File: src/rtl/serial_tx_arbiter_pkg.sv
// Shared constants and state encoding for the serial transmit path.
package serial_tx_arbiter_pkg;

  localparam int BYTE_W         = 8;
  localparam int CLOCK_HZ       = 48_000_000;
  localparam int BAUD           = 9600;
  localparam int CYCLES_PER_BIT = CLOCK_HZ / BAUD;

  typedef enum logic {IDLE, SEND} arb_state_t;

endpackage

File: src/rtl/serial_tx_arbiter_if.sv
// Requester byte streams plus the serial_transmitter handshake, as seen by the arbiter.
interface serial_tx_arbiter_if #(
  parameter int NUM_REQ = 3
) ();
  import serial_tx_arbiter_pkg::*;

  logic [NUM_REQ-1:0]         req_valid;
  logic [BYTE_W*NUM_REQ-1:0]  req_data;
  logic [NUM_REQ-1:0]         req_last;
  logic [NUM_REQ-1:0]         req_ready;
  logic                       grant_valid;
  logic [$clog2(NUM_REQ)-1:0] grant_id;
  logic                       aborted;
  logic [BYTE_W-1:0]          tx_data;
  logic                       tx_data_available;
  logic                       tx_ready;

  modport master (
    output req_valid, req_data, req_last, tx_ready,
    input  req_ready, grant_valid, grant_id, aborted, tx_data, tx_data_available
  );

  modport slave (
    input  req_valid, req_data, req_last, tx_ready,
    output req_ready, grant_valid, grant_id, aborted, tx_data, tx_data_available
  );

endinterface

File: src/rtl/serial_tx_arbiter_rr_picker.sv
// Combinational round-robin picker: first set request after ptr, wrapping modulo NUM_REQ.
module serial_tx_arbiter_rr_picker #(
  parameter int NUM_REQ = 3,
  parameter int ID_W    = $clog2(NUM_REQ)
) (
  input  logic [NUM_REQ-1:0] req,
  input  logic [ID_W-1:0]    ptr,
  output logic               found,
  output logic [ID_W-1:0]    index
);

  logic [ID_W-1:0] cand [NUM_REQ];

  // cand[k] is the requester that sits k+1 places after ptr
  for (genvar gi = 0; gi < NUM_REQ; gi++) begin : g_cand
    assign cand[gi] = ID_W'((int'(ptr) + gi + 1) % NUM_REQ);
  end

  always_comb begin
    found = 1'b0;
    index = '0;
    for (int k = NUM_REQ - 1; k >= 0; k--) begin
      if (req[cand[k]]) begin
        found = 1'b1;
        index = cand[k];
      end
    end
  end

endmodule

File: src/rtl/serial_tx_arbiter.sv
// Message-granular round-robin arbiter sharing one serial_transmitter among NUM_REQ byte streams.
module serial_tx_arbiter
  import serial_tx_arbiter_pkg::*;
#(
  parameter int NUM_REQ      = 3,
  parameter int IDLE_TIMEOUT = 4096
) (
  input  logic              clock,
  input  logic              reset,
  serial_tx_arbiter_if.slave bus
);

  localparam int ID_W  = $clog2(NUM_REQ);
  localparam int CNT_W = $clog2(IDLE_TIMEOUT) + 1;
  localparam logic [CNT_W-1:0] STALL_LIMIT = CNT_W'(IDLE_TIMEOUT - 1);
  localparam logic [ID_W-1:0]  PTR_INIT    = ID_W'(NUM_REQ - 1);

  arb_state_t        state_reg, state_next;
  logic [ID_W-1:0]   grant_reg, grant_next;
  logic [ID_W-1:0]   ptr_reg, ptr_next;
  logic [CNT_W-1:0]  stall_reg, stall_next;

  logic              pick_found;
  logic [ID_W-1:0]   pick_index;
  logic [BYTE_W-1:0] data_lane [NUM_REQ];
  logic              owner_valid, owner_last;
  logic [BYTE_W-1:0] owner_data;

  for (genvar gi = 0; gi < NUM_REQ; gi++) begin : g_lane
    assign data_lane[gi] = bus.req_data[gi*BYTE_W +: BYTE_W];
  end

  assign owner_valid = bus.req_valid[grant_reg];
  assign owner_last  = bus.req_last[grant_reg];
  assign owner_data  = data_lane[grant_reg];

  serial_tx_arbiter_rr_picker #(.NUM_REQ(NUM_REQ), .ID_W(ID_W)) u_picker (
    .req   (bus.req_valid),
    .ptr   (ptr_reg),
    .found (pick_found),
    .index (pick_index)
  );

  always_ff @(posedge clock) begin
    if (reset) begin
      state_reg <= IDLE;
      grant_reg <= '0;
      ptr_reg   <= PTR_INIT;
      stall_reg <= '0;
    end else begin
      state_reg <= state_next;
      grant_reg <= grant_next;
      ptr_reg   <= ptr_next;
      stall_reg <= stall_next;
    end
  end

  always_comb begin
    state_next            = state_reg;
    grant_next            = grant_reg;
    ptr_next              = ptr_reg;
    stall_next            = stall_reg;
    bus.req_ready         = '0;
    bus.grant_valid       = 1'b0;
    bus.grant_id          = '0;
    bus.aborted           = 1'b0;
    bus.tx_data           = '0;
    bus.tx_data_available = 1'b0;

    case (state_reg)
      IDLE: begin
        if (pick_found) begin
          state_next = SEND;
          grant_next = pick_index;
          stall_next = '0;
        end
      end
      SEND: begin
        bus.grant_valid          = 1'b1;
        bus.grant_id             = grant_reg;
        bus.tx_data              = owner_data;
        bus.tx_data_available    = owner_valid;
        bus.req_ready[grant_reg] = owner_valid & bus.tx_ready;
        // A busy UART with a byte waiting is not a stall
        if (owner_valid) begin
          stall_next = '0;
          if (bus.tx_ready && owner_last) begin
            state_next = IDLE;
            ptr_next   = grant_reg;
          end
        end else if (stall_reg == STALL_LIMIT) begin
          state_next  = IDLE;
          ptr_next    = grant_reg;
          bus.aborted = 1'b1;
        end else begin
          stall_next = stall_reg + 1'b1;
        end
      end
      default: state_next = IDLE;
    endcase
  end

endmodule

File: src/flat_wrapper.sv
// flat-port wrapper written by rule: the top's interface ports become plain ports
module serial_tx_arbiter_flat import serial_tx_arbiter_pkg::*;
#(
  parameter int NUM_REQ      = 3,
  parameter int IDLE_TIMEOUT = 4096
)
  (clock, reset, bus_req_valid, bus_req_data, bus_req_last, bus_tx_ready, bus_req_ready, bus_grant_valid, bus_grant_id, bus_aborted, bus_tx_data, bus_tx_data_available);
  serial_tx_arbiter_if #(.NUM_REQ(NUM_REQ)) bus_i ();
  input  logic clock;
  input  logic reset;
  input wire logic [$bits(bus_i.req_valid)-1:0] bus_req_valid;
  input wire logic [$bits(bus_i.req_data)-1:0] bus_req_data;
  input wire logic [$bits(bus_i.req_last)-1:0] bus_req_last;
  input wire logic [$bits(bus_i.tx_ready)-1:0] bus_tx_ready;
  output wire logic [$bits(bus_i.req_ready)-1:0] bus_req_ready;
  output wire logic [$bits(bus_i.grant_valid)-1:0] bus_grant_valid;
  output wire logic [$bits(bus_i.grant_id)-1:0] bus_grant_id;
  output wire logic [$bits(bus_i.aborted)-1:0] bus_aborted;
  output wire logic [$bits(bus_i.tx_data)-1:0] bus_tx_data;
  output wire logic [$bits(bus_i.tx_data_available)-1:0] bus_tx_data_available;
  assign bus_i.req_valid = bus_req_valid;
  assign bus_i.req_data = bus_req_data;
  assign bus_i.req_last = bus_req_last;
  assign bus_i.tx_ready = bus_tx_ready;
  assign bus_req_ready = bus_i.req_ready;
  assign bus_grant_valid = bus_i.grant_valid;
  assign bus_grant_id = bus_i.grant_id;
  assign bus_aborted = bus_i.aborted;
  assign bus_tx_data = bus_i.tx_data;
  assign bus_tx_data_available = bus_i.tx_data_available;
  serial_tx_arbiter #(.NUM_REQ(NUM_REQ), .IDLE_TIMEOUT(IDLE_TIMEOUT)) u_core (.clock(clock), .reset(reset), .bus(bus_i));
endmodule
File: config.mk
export PLATFORM = asap7
export DESIGN_NAME = serial_tx_arbiter_flat
export DESIGN_NICKNAME = d
export VERILOG_FILES = /design/src/rtl/serial_tx_arbiter_pkg.sv /design/src/rtl/serial_tx_arbiter_if.sv /design/src/rtl/serial_tx_arbiter_rr_picker.sv /design/src/rtl/serial_tx_arbiter.sv /design/src/flat_wrapper.sv
export SDC_FILE = /design/constraint.sdc
export NUM_CORES = 1
export LEC_CHECK = 0
export ABC_AREA = 1
export BUFFER_PORTS_ARGS = -buffer_cell BUFx2_ASAP7_75t_R
export CAP_MARGIN = 15
export CORE_MARGIN = 1
export CORE_UTILIZATION = 55
export CORNER = BC
export CTS_CLUSTER_DIAMETER = 40
export CTS_CLUSTER_SIZE = 14
export DETAILED_ROUTE_END_ITERATION = 10
export GPL_TIMING_DRIVEN = 0
export PLACE_DENSITY_LB_ADDON = 0.3
export SKIP_CTS_REPAIR_TIMING = 1
export SLEW_MARGIN = 20
export SYNTH_ARGS = -nofsm -noshare
export SYNTH_HDL_FRONTEND = slang
export SYNTH_HIERARCHICAL = 1
export SYNTH_MINIMUM_KEEP_SIZE = 0
export SYNTH_SLANG_ARGS = --single-unit
export TNS_END_PERCENT = 100
File: constraint.sdc
# times in ps, capacitances in fF
create_clock -name clock -period 490 [get_ports clock]
set_input_delay 98 -clock clock [delete_from_list [all_inputs] [get_ports clock]]
set_output_delay 98 -clock clock [all_outputs]
set_load 2 [all_outputs]
Word level (Yosys, flattened, before mapping)
Index checks and enable logic that the tools add are counted.
{"block": "totals", "regBits": 18, "in_bits": 33, "out_inout_bits": 16, "elab_cells": 73}
{"block": "op_classes", "n_addsub": 5, "div_mod_pow": 3, "magnitude_cmp": 6, "n_eq_ne": 4, "mux": 41, "bitwise_logic": 4, "reduce_logical": 6}
{"cell": "$mod A32 B3 Y32 const B", "n": 3}
{"cell": "$mux W13", "n": 3}
{"cell": "$pmux W13 S2", "n": 1}
{"cell": "$mux W8", "n": 3}
{"cell": "$mux W1", "n": 18}
{"cell": "$bmux W8 S2", "n": 1}
{"cell": "$mux W2", "n": 7}
{"cell": "$add A13 B1 Y13 const B", "n": 1}
{"cell": "$eq A13 B12 Y1 const B", "n": 1}
{"cell": "$lt A2 B3 Y1 const B", "n": 4}
{"cell": "$bmux W1 S2", "n": 5}
{"cell": "$add A3 B1 Y4 const B", "n": 2}
{"cell": "$reduce_and A2 Y1", "n": 2}
{"cell": "$add A2 B1 Y3 const B", "n": 1}
{"cell": "$add A2 B2 Y3 const B", "n": 1}
{"cell": "$and A3 B3 Y3", "n": 1}
{"cell": "$ge A3 B3 Y1 const B", "n": 1}
{"cell": "$mux W3", "n": 1}
{"cell": "$ne A3 B3 Y1 const B", "n": 1}
{"cell": "$not A2 Y3", "n": 1}
{"cell": "$reduce_and A3 Y1", "n": 1}
{"cell": "$demux W1 S2", "n": 1}
{"cell": "$ge A2 B1 Y1 const B", "n": 1}
{"cell": "$logic_and A1 B1 Y1", "n": 2}
{"cell": "other kinds (6)", "n": 6}

Longest topological paths before layout
Gate-level depths: netlist of run 1.
{"block": "depth", "depth_word": 10, "mapped_depth": 11, "depth_no_buf": 9}

Hierarchy
Netlist of run 1, hierarchy kept.
{"module": "serial_tx_arbiter", "instances": 1, "cells_per_inst": 199, "area_per_inst_um2": 22.366, "seq_area_each_um2": 5.249}
{"module": "serial_tx_arbiter_rr_picker", "instances": 1, "cells_per_inst": 24, "area_per_inst_um2": 2.129, "seq_area_each_um2": 0.000}

Least setup slack after synthesis of run 1
OpenSTA, ideal clock, no wires.
{"block": "synth_timing", "path_kind": "input to output", "from": "in bus_req_valid[1]", "to": "out bus_aborted", "arrival_time_ps": 167.0, "required_ps": 392.0, "slack_ps": 225.0, "cell_stages": 5, "path_buffers": 0, "path_cell_list": "OAI21x1 > NOR2x2 > NOR2x2 > NAND2x2 > NOR2x1"}
{"block": "synth_between", "elab_chain_len": 4}
{"item": "start, declared", "line": "flat_wrapper.sv:11", "source": "input wire logic [$bits(bus_i.req_valid)-1:0] bus_req_valid;"}
{"item": "$bmux W1 S2", "line": "serial_tx_arbiter.sv:33", "source": "assign owner_valid = bus.req_valid[grant_reg];"}
{"item": "$mux W1 (not written as such)", "line": "serial_tx_arbiter.sv:33"}
{"item": "$mux W1", "line": "serial_tx_arbiter.sv:85", "source": "if (owner_valid) begin"}
{"item": "$mux W1", "line": "serial_tx_arbiter.sv:70", "source": "case (state_reg)"}
{"item": "end, declared", "line": "flat_wrapper.sv:18", "source": "output wire logic [$bits(bus_i.aborted)-1:0] bus_aborted;"}
Every way passes these cells. The select of a mux whose other input is x is not followed.

Final worst setup path of run 1
Ends and elaborated chain as after synthesis.

==> results of run 1 <==
## metal layers
layer	global-route usage, %	wire (um)
M4	2.11	39
M6	0	0
M3	14.0	199
M2	20.1	213
M5	2.04	12
M7	0	0
## through the flow
step | total power [mW] | worst slack [ps]
3_5_place_dp | 0.124 | 183
5_1_grt | 0.157 | 177
4_1_cts | 0.153 | 182
2_1_floorplan | 0.109 | 225
3_3_place_gp | 0.123 | 183
6_report | 0.153 | 182
## synth_stat cells, drive strengths merged
| cell | n | area share [%] |
|---|---|---|
| BUF | 10 | 3.9 |
| OR2 | 2 | 0.71 |
| OR3 | 2 | 0.71 |
| OA21 | 2 | 0.83 |
| NAND2 | 36 | 13 |
| INV | 34 | 6.4 |
| OA211 | 2 | 0.95 |
| NAND3 | 4 | 2.6 |
| OAI21 | 13 | 6.2 |
| AND2 | 16 | 5.7 |
| OR5 | 1 | 0.48 |
| AOI21 | 19 | 9.0 |
| AND3 | 10 | 4.0 |
| AND4 | 3 | 1.3 |
| AO22 | 8 | 4.3 |
| AO21 | 12 | 4.3 |
| XOR2 | 5 | 3.3 |
| NOR2 | 26 | 10 |
| DFFHQN | 18 | 21 |
## power by group
| group | leakage, nW | switching, mW | internal, mW | total (mW) |
|---|---|---|---|---|
| sequential | 2.91 | 0.00124 | 0.0571 | 0.0583 |
| clock | 0.217 | 0.0186 | 0.0132 | 0.0318 |
| combinational | 15.0 | 0.0338 | 0.0291 | 0.0629 |
## worst register-to-register path, stage delays in order, from the launching register on
cell and delay [ps]:
DFFHQNx1 54, NOR2x2 20, NAND2x2 18, NOR2x2 18, NAND2x1 19, NOR2x1 15
NOR2x1 22, OAI21x1 14, AOI21x1 10
## worst paths after layout
path / startpoint / endpoint / slack [ps]
setup / recovery: bus_req_valid[1] / bus_aborted / 182
hold / removal: u_core/stall_reg[10] / u_core/stall_reg[10] / 50
setup reg to reg: u_core/stall_reg[0] / u_core/stall_reg[10] / 293
hold reg to reg: u_core/stall_reg[10] / u_core/stall_reg[10] / 50
## final cells by class
| cell class | count | area share [%] |
|---|---|---|
| Sequential cell | 18 | 17.7 |
| Buffer | 10 | 3.24 |
| Timing Repair Buffer | 48 | 11.8 |
| Tap cell | 48 | 4.71 |
| Inverter | 34 | 5.25 |
| Multi-Input combinational cell | 161 | 56.3 |
| Clock buffer | 4 | 1.13 |
## cell families after synthesis
family	synth area share, %
and+or+nand+nor	39.3
AOI/OAI and AO/OA	25.6
buffers and inverters	10.3
DFF	21.4
xor gates and xnor gates	3.33
==> impl_metrics.csv, run 1 <==
group,metric,value,unit
status,status,"finished, final reports clean",
yosys,ys_seq_elements,18,
timing,setup_tns,0,ps
routing,wl,464,um
yosys,avgSynthCellArea,0.110,um2
yosys,ys_warn_count,34,
power_and_ir_drop,p_leak,18.1,nW
setup_path,critPathMaxFanout,6,
worst_hold_path,min_path_type,"reg2reg",
cts,cts_tree,"built",
setup_path,cp-start-kind,"primary input",
routing,drt_iter0_markers,15,
routing,dr.pass1.iters,2,
yosys,postSynthCellCount,223,
timing,setup_viol,0,
routing,viasPerCell,5.89,
cts,clock-sinks,18,
placement,place_hpwl,382,um
floorplan,ios,49,
setup_path,crit_buf_inv,2,
floorplan,die_x,8.67,um
cts,cts.path.max_buffers,2,
job,maxCapViolations,0,
final_layout,fin_cells,323,
setup_path,critical_path_required,392,ps
placement,placed_area,29.4,um2
power_and_ir_drop,powerDensity,5150,mW/mm2
placement,dp_cells,319,
floorplan,die_y,8.67,um
timing,worst_pin_slew,50.6,ps
floorplan,core,43.0,um2
final_layout,fin_nets,309,
routing,ant_nets,0,
cts,cts_root_buf,"BUFx2",
routing,vias,1903,
timing,timing.final.crit_period,308,ps
yosys,synth_nets,256,
grt,grt-ovfl-total,0,
final_layout,layout_common_cells,"57 x BUFx2, 34 x NAND2x1, 31 x INVx1, 21 x NOR2x1, 19 x AOI21x1",
setup_path,end_kind,"output pin",
cts,clock_latency,34,ps
final_layout,syn2layout_area_growth,21.4,%
setup_path,crit_type,"in2out",
routing,drcViolationCount,0,
final_layout,multi_input_comb_area,16.7,um2
final_layout,fill_cells,250,
grt,grt_max_degree,11,
timing,final-hold-violation-count,0,
floorplan,dieArea,75.2,um2
power_and_ir_drop,ir_drop,1.03,mV
timing,fin_skew,2.30,ps
setup_path,slowest_stage,"BUFx2",
grt,grt_usage,7.84,%
setup_path,crit_chain,"BUFx2 > OAI21x1 > NOR2x2 > NOR2x2 > NAND2x2 > NOR2x1 > BUFx2",
yosys,netlist_area,24.5,um2
floorplan,start_util,56.9,%
timing,max_slew_margin,84.2,%
final_layout,antenna_cells,0,
routing,wire_per_inst,1.44,um
floorplan,rows,24,
timing,rsz0062_at_grt,"no",
cts,cts.clk_slew.worst_paths,24,ps
grt,grt_first_pass_wirelength,787,um
grt,grt_pass1_vias,1783,
yosys,ys_seq_area_share,21.4,%
timing,max_freq,3240,MHz
timing,min_period_over_period,62.9,%
setup_path,path_depth,7,
final_layout,mostFrequentLayoutCell,"BUFx2",
final_layout,fin_area,29.7,um2
placement,portBuffers,48,
final_layout,drive_gt1_share,36.0,%
final_layout,utilization,69.1,%
setup_path,cp.arrival,210,ps
timing,finalMaxSlewViolations,0,
yosys,yosysUniqueCellTypes,27,
final_layout,register_area,5.25,um2
placement,gp_congestion,0.507,
final_layout,largest_register_ffs,13,
cts,cts_buffers,3,
setup_path,r2r_cells,8,
cts,h-tree-depth,1,
setup_path,crit_family,"simple AND/OR/NAND/NOR gates",
setup_path,critPathMaxStageDelay,19,ps
worst_hold_path,worstHoldPathCells,2,
timing,hold_slack,50.2,ps
No activity file was read; power rests on OpenSTA's default activity.
==> inputs of run 2 (changes only) <==
Settings changed: ABC_AREA 1 to 0, CORE_UTILIZATION 55 to 53.
Clock period 490 ps to 307 ps, I/O delays scaled along.
==> run 2 against run 1 <==
  * Register-to-register slack got worse by 220 ps
  * Via count fell by 1.3%
  * Global-route usage increased by 0.74 points
  * Critical path depth is 2 lower
  * Largest power group is now registers
  * Clock power increased by 57%
  * Synthesized cell count is 18% lower
  * Total power up 46%
==> impl_metrics.csv, run 2 <==
group,metric,value,unit
status,status,"finished, final reports clean",
final_layout,fin_cells,281,
final_layout,fill_cells,218,
timing,max_freq,3730,MHz
final_layout,largest_register_ffs,13,
routing,drcViolationCount,0,
floorplan,die_x,8.41,um
grt,grt_pass1_vias,1871,
timing,rsz0062_at_grt,"no",
floorplan,die_y,8.41,um
yosys,synth_nets,216,
floorplan,core,39.6,um2
timing,final-hold-violation-count,0,
setup_path,cp.arrival,207,ps
worst_hold_path,min_path_type,"reg2reg",
routing,ant_nets,0,
setup_path,timing.rr.end,"u_core/ptr_reg[1]",
cts,h-tree-depth,1,
setup_path,crit_buf_inv,1,
power_and_ir_drop,power,0.223,mW
setup_path,critPathMaxStageDelay,52,ps
yosys,ys_seq_area_share,24.1,%
setup_path,slowest_stage,"DFFHQNx1",
setup_path,r2r_cells,7,
final_layout,fin_area,27.0,um2
timing,worst_slack,38.7,ps
cts,cts.clk_slew.worst_paths,23,ps
routing,drt_iter0_markers,16,
worst_hold_path,holdCritStartpoint,"u_core/stall_reg[4]",
routing,wl,463,um
placement,placed_area,26.6,um2
yosys,ys_warn_count,34,
final_layout,syn2layout_area_growth,23.7,%
final_layout,drive_gt1_share,48.9,%
power_and_ir_drop,powerDensity,8260,mW/mm2
timing,min_period_over_period,87.4,%
floorplan,dieArea,70.8,um2
placement,portBuffers,48,
timing,worst_pin_slew,54.2,ps
grt,grt_first_pass_wirelength,770,um
yosys,async_reset_ff_share,0,%
timing,hold_slack,38.9,ps
timing,max_slew_margin,83.0,%
cts,cts_buffers,3,
timing,fin_skew,2.31,ps
routing,dr.pass1.iters,4,
worst_hold_path,min_to,"u_core/stall_reg[4]",
floorplan,rows,23,
final_layout,fin_nets,269,
yosys,avgSynthCellArea,0.119,um2
yosys,yosysUniqueCellTypes,30,
setup_path,rrSetupSlack,75,ps
routing,viasPerCell,6.69,
yosys,ys.flop_type,"DFFHQNx1",
floorplan,start_util,55.1,%
yosys,synth_area_leaders,"DFFHQNx1 24%, AND2x2 10%, AO21x1 6.8%",
final_layout,antenna_cells,0,
yosys,postSynthCellCount,183,
final_layout,multi_input_comb_area,15.1,um2
grt,grt-ovfl-total,0,
cts,clock_latency,34,ps
timing,timing.final.crit_period,268,ps
job,maxCapViolations,0,
setup_path,end_kind,"output pin",
setup_path,crit_family,"simple AND/OR/NAND/NOR gates",
yosys,yosysTopAreaCellShare,24.1,%
timing,setup_viol,0,
yosys,ys_seq_elements,18,
yosys,synth.most_common_cell,"AND2x2",
yosys,yosysTopAreaCell,"DFFHQNx1",
final_layout,mostFrequentLayoutCell,"BUFx2",
setup_path,critPathMaxFanout,6,
setup_path,cp-start-kind,"register",
placement,place_hpwl,384,um
placement,post-place-ws,73.0,ps
routing,wire_per_inst,1.65,um
grt,grt_max_degree,11,
cts,cts_tree,"built",
cts,clock-sinks,18,
power_and_ir_drop,p_leak,16.8,nW
placement,dp_cells,277,
cts,cts.path.max_buffers,2,
setup_path,crit_chain,"OR4x2 > OR2x2 > OR4x1 > AOI21x1 > BUFx2",
routing,vias,1879,
final_layout,layout_common_cells,"56 x BUFx2, 25 x AND2x2, 18 x DFFHQNx1, 17 x AO21x1, 13 x INVx1",
floorplan,ios,49,
setup_path,crit_type,"reg2out",
timing,setup_tns,0,ps
power_and_ir_drop,ir_drop,2.29,mV
setup_path,r2r_start,"u_core/stall_reg[0]",
yosys,synth_commonest_cells,"25 x AND2x2, 18 x DFFHQNx1, 17 x AO21x1",
final_layout,register_area,5.25,um2
grt,grt_usage,8.58,%
cts,cts_root_buf,"BUFx2",
yosys,netlist_area,21.8,um2
setup_path,critical_path_required,246,ps
worst_hold_path,worstHoldPathCells,1,
placement,gp_congestion,0.526,
timing,finalMaxSlewViolations,0,
final_layout,utilization,68.2,%
==> run 2: cell count changes after synthesis, sizes merged, moves of 7 or more <==
cell	change
INV	-21
AOI21	-14
AND2	+9
OR4	+7
NOR2	-15
OAI21	-9
NAND2	-25
==> run 2: report_power, final <==
group	internal (mW)	total [mW]	switching (mW)	leakage (nW)
registers	0.0907	0.0929	0.00222	2.91
clock network	0.0211	0.0500	0.0289	0.217
logic	0.0417	0.0798	0.0381	13.7
==> run 2: area by class of cell <==
cell class	instances	share of cell area [%]
Buffer	9	3.19
Clock buffer	4	1.24
Inverter	13	2.11
Multi-Input combinational cell	143	56.1
Sequential cell	18	19.5
Tap cell	46	4.97
Timing Repair Buffer	48	13.0
==> run 2: how the worst max path moves through the flow <==
stage | from | end | slack [ps] | cells past startpoint
detailed placement | bus_req_valid[2] | u_core/stall_reg[11] | 73 | 7
global placement | bus_req_valid[2] | u_core/stall_reg[11] | 74 | 7
floorplan | u_core/stall_reg[0] | u_core/ptr_reg[1] | 87 | 7
finish | u_core/stall_reg[0] | bus_aborted | 39 | 5
global route | u_core/stall_reg[0] | bus_aborted | 31 | 5
CTS | u_core/stall_reg[0] | bus_aborted | 39 | 5
==> run 2: cells by family after synthesis <==
family	after synthesis	share of synthesized area (%)
compound gates	63	35.8
simple gates	80	33.6
buf+inv	22	6.56
flops	18	24.1
==> run 2: worst reg2reg max path: cells and delay by family (launching register included) <==
kind / cells / stage delay (ps)
AOI/OAI and AO/OA: 3 / 62
buffers and inverters: 2 / 41
DFF: 1 / 52
and+or+nand+nor: 2 / 73
==> run 2: routing by layer <==
layer	global-route usage, %	wire (um)	vias to the layer above
M1	-	-	772
M2	16.8	159	948
M3	17.9	225	127
M4	3.66	48	32
M5	3.40	30	0
M6	0	0	0
M7	0	0	-
==> inputs of run 3 (changes only) <==
Settings changed: ABC_CLOCK_PERIOD_IN_PS from default to 307, CORE_UTILIZATION 53 to 45, HOLD_SLACK_MARGIN from default to 15.0.
==> run 3 against run 2 <==
  * Clock-buffer cell count is the same
  * Global-route usage shrank 0.72 points
  * Highest routed layer unchanged
  * Critical path type unchanged
  * Final cell count grew 1.4%
  * Largest power group unchanged
  * Critical path depth is the same
  * Sequential power is essentially flat
==> impl_metrics.csv, run 3 (synthesis gave the netlist of run 2 again) <==
group,metric,value,unit
timing,max_slew_margin,82.4,%
grt,grt_pass1_vias,1827,
status,status,"finished, final reports clean",
placement,gp_congestion,0.548,
final_layout,largest_register_ffs,13,
routing,ant_nets,0,
final_layout,mostFrequentLayoutCell,"BUFx2",
routing,wire_per_inst,1.69,um
cts,clock_latency,34,ps
routing,vias,1916,
setup_path,rrSetupSlack,74,ps
routing,drcViolationCount,0,
power_and_ir_drop,p_leak,16.8,nW
timing,min_period_over_period,87.6,%
final_layout,layout_common_cells,"56 x BUFx2, 25 x AND2x2, 18 x DFFHQNx1, 17 x AO21x1, 13 x INVx1",
routing,dr.pass1.iters,4,
job,maxCapViolations,0,
placement,place_hpwl,389,um
grt,grt-ovfl-total,0,
routing,drt_iter0_markers,29,
timing,worst_pin_slew,56.2,ps
setup_path,r2r_start,"u_core/stall_reg[0]",
setup_path,critPathMaxFanout,6,
floorplan,rows,25,
power_and_ir_drop,ir_drop,1.68,mV
final_layout,antenna_cells,0,
timing,timing.final.crit_period,269,ps
floorplan,start_util,46.7,%
placement,portBuffers,48,
final_layout,syn2layout_area_growth,24.3,%
timing,fin_skew,2.74,ps
final_layout,fin_cells,285,
floorplan,core,46.7,um2
setup_path,timing.rr.end,"u_core/ptr_reg[1]",
cts,cts.path.max_buffers,2,
timing,final-hold-violation-count,0,
grt,grt_first_pass_wirelength,797,um
setup_path,r2r_cells,7,
cts,cts_buffers,3,
floorplan,die_y,8.96,um
setup_path,crit_type,"reg2out",
power_and_ir_drop,power,0.223,mW
setup_path,end_kind,"output pin",
floorplan,dieArea,80.3,um2
power_and_ir_drop,powerDensity,8250,mW/mm2
setup_path,crit_start,"u_core/stall_reg[0]",
routing,viasPerCell,6.72,
cts,h-tree-depth,1,
final_layout,fin_nets,269,
cts,cts_root_buf,"BUFx2",
timing,rsz0062_at_grt,"no",
cts,cts_tree,"built",
timing,max_freq,3720,MHz
grt,grt_max_degree,11,
setup_path,critical_path_required,246,ps
worst_hold_path,min_path_type,"reg2reg",
cts,cts.clk_slew.worst_paths,24,ps
timing,setup_tns,0,ps
routing,wl,482,um
setup_path,cp.arrival,208,ps
timing,setup_viol,0,
cts,clock-sinks,18,
floorplan,die_x,8.96,um
setup_path,cp-start-kind,"register",
final_layout,drive_gt1_share,48.9,%
setup_path,cp-endpoint,"bus_aborted",
placement,dp_cells,281,
grt,grt_usage,7.86,%
floorplan,ios,49,
timing,finalMaxSlewViolations,0,
-- run 3: cell counts in the layout (fill, tap and decap cells not counted) --
Identical to the previous run, type by type.
-- run 3: how the worst min path moves through the flow --
stage                              startpoint                  end  slack [ps]  cells past startpoint
after floorplan           u_core/stall_reg[4]  u_core/stall_reg[4]          37                      1
after global placement    u_core/stall_reg[4]  u_core/stall_reg[4]          38                      1
after detailed placement  u_core/stall_reg[4]  u_core/stall_reg[4]          38                      1
after CTS                 u_core/stall_reg[4]  u_core/stall_reg[4]          39                      1
after global routing      u_core/stall_reg[4]  u_core/stall_reg[4]          41                      1
final                     u_core/stall_reg[4]  u_core/stall_reg[4]          39                      1
-- run 3: area by class of cell --
class / instances / area (um2)
fillers: 263 / 19.6
multi-input cells: 143 / 15.1
flip-flops and latches: 18 / 5.25
repair buffers: 48 / 3.50
well taps: 50 / 1.46
plain buffers: 9 / 0.860
inverters: 13 / 0.569
clock buffers: 4 / 0.335
-- run 3: critical path: stages (launching register included) --
cell	delay, ps
DFFHQNx1	52
OR4x2	42
OR2x2	24
OR4x1	29
AOI21x1	10
BUFx2	16
-- run 3: per-stage QoR --
step / instance area, um2 / worst slack, ps / hold WS (ps) / util (%)
final: 27.1 / 38.0 / 39.0 / 58.1
after global routing: 27.1 / 30.6 / 40.8 / 58.1
after CTS: 27.1 / 37.0 / 39.0 / 58.1
after detailed placement: 26.8 / 73.8 / 38.4 / 57.3
after global placement: 26.8 / 74.4 / 38.1 / 57.3
after floorplan: 21.8 / 86.7 / 36.6 / -
-- run 3: where the power goes --
| part | switching (mW) | total (mW) | internal [mW] | leakage, nW |
|---|---|---|---|---|
| Sequential | 0.00228 | 0.0930 | 0.0907 | 2.91 |
| Clock | 0.0291 | 0.0502 | 0.0211 | 0.217 |
| Combinational | 0.0386 | 0.0803 | 0.0417 | 13.7 |
-- run 3: per-layer routing --
metal	GRT usage, %	routed length [um]
M7	0	0
M3	14.9	209
M6	0	0
M4	5.67	83
M5	2.25	11
M2	15.8	178
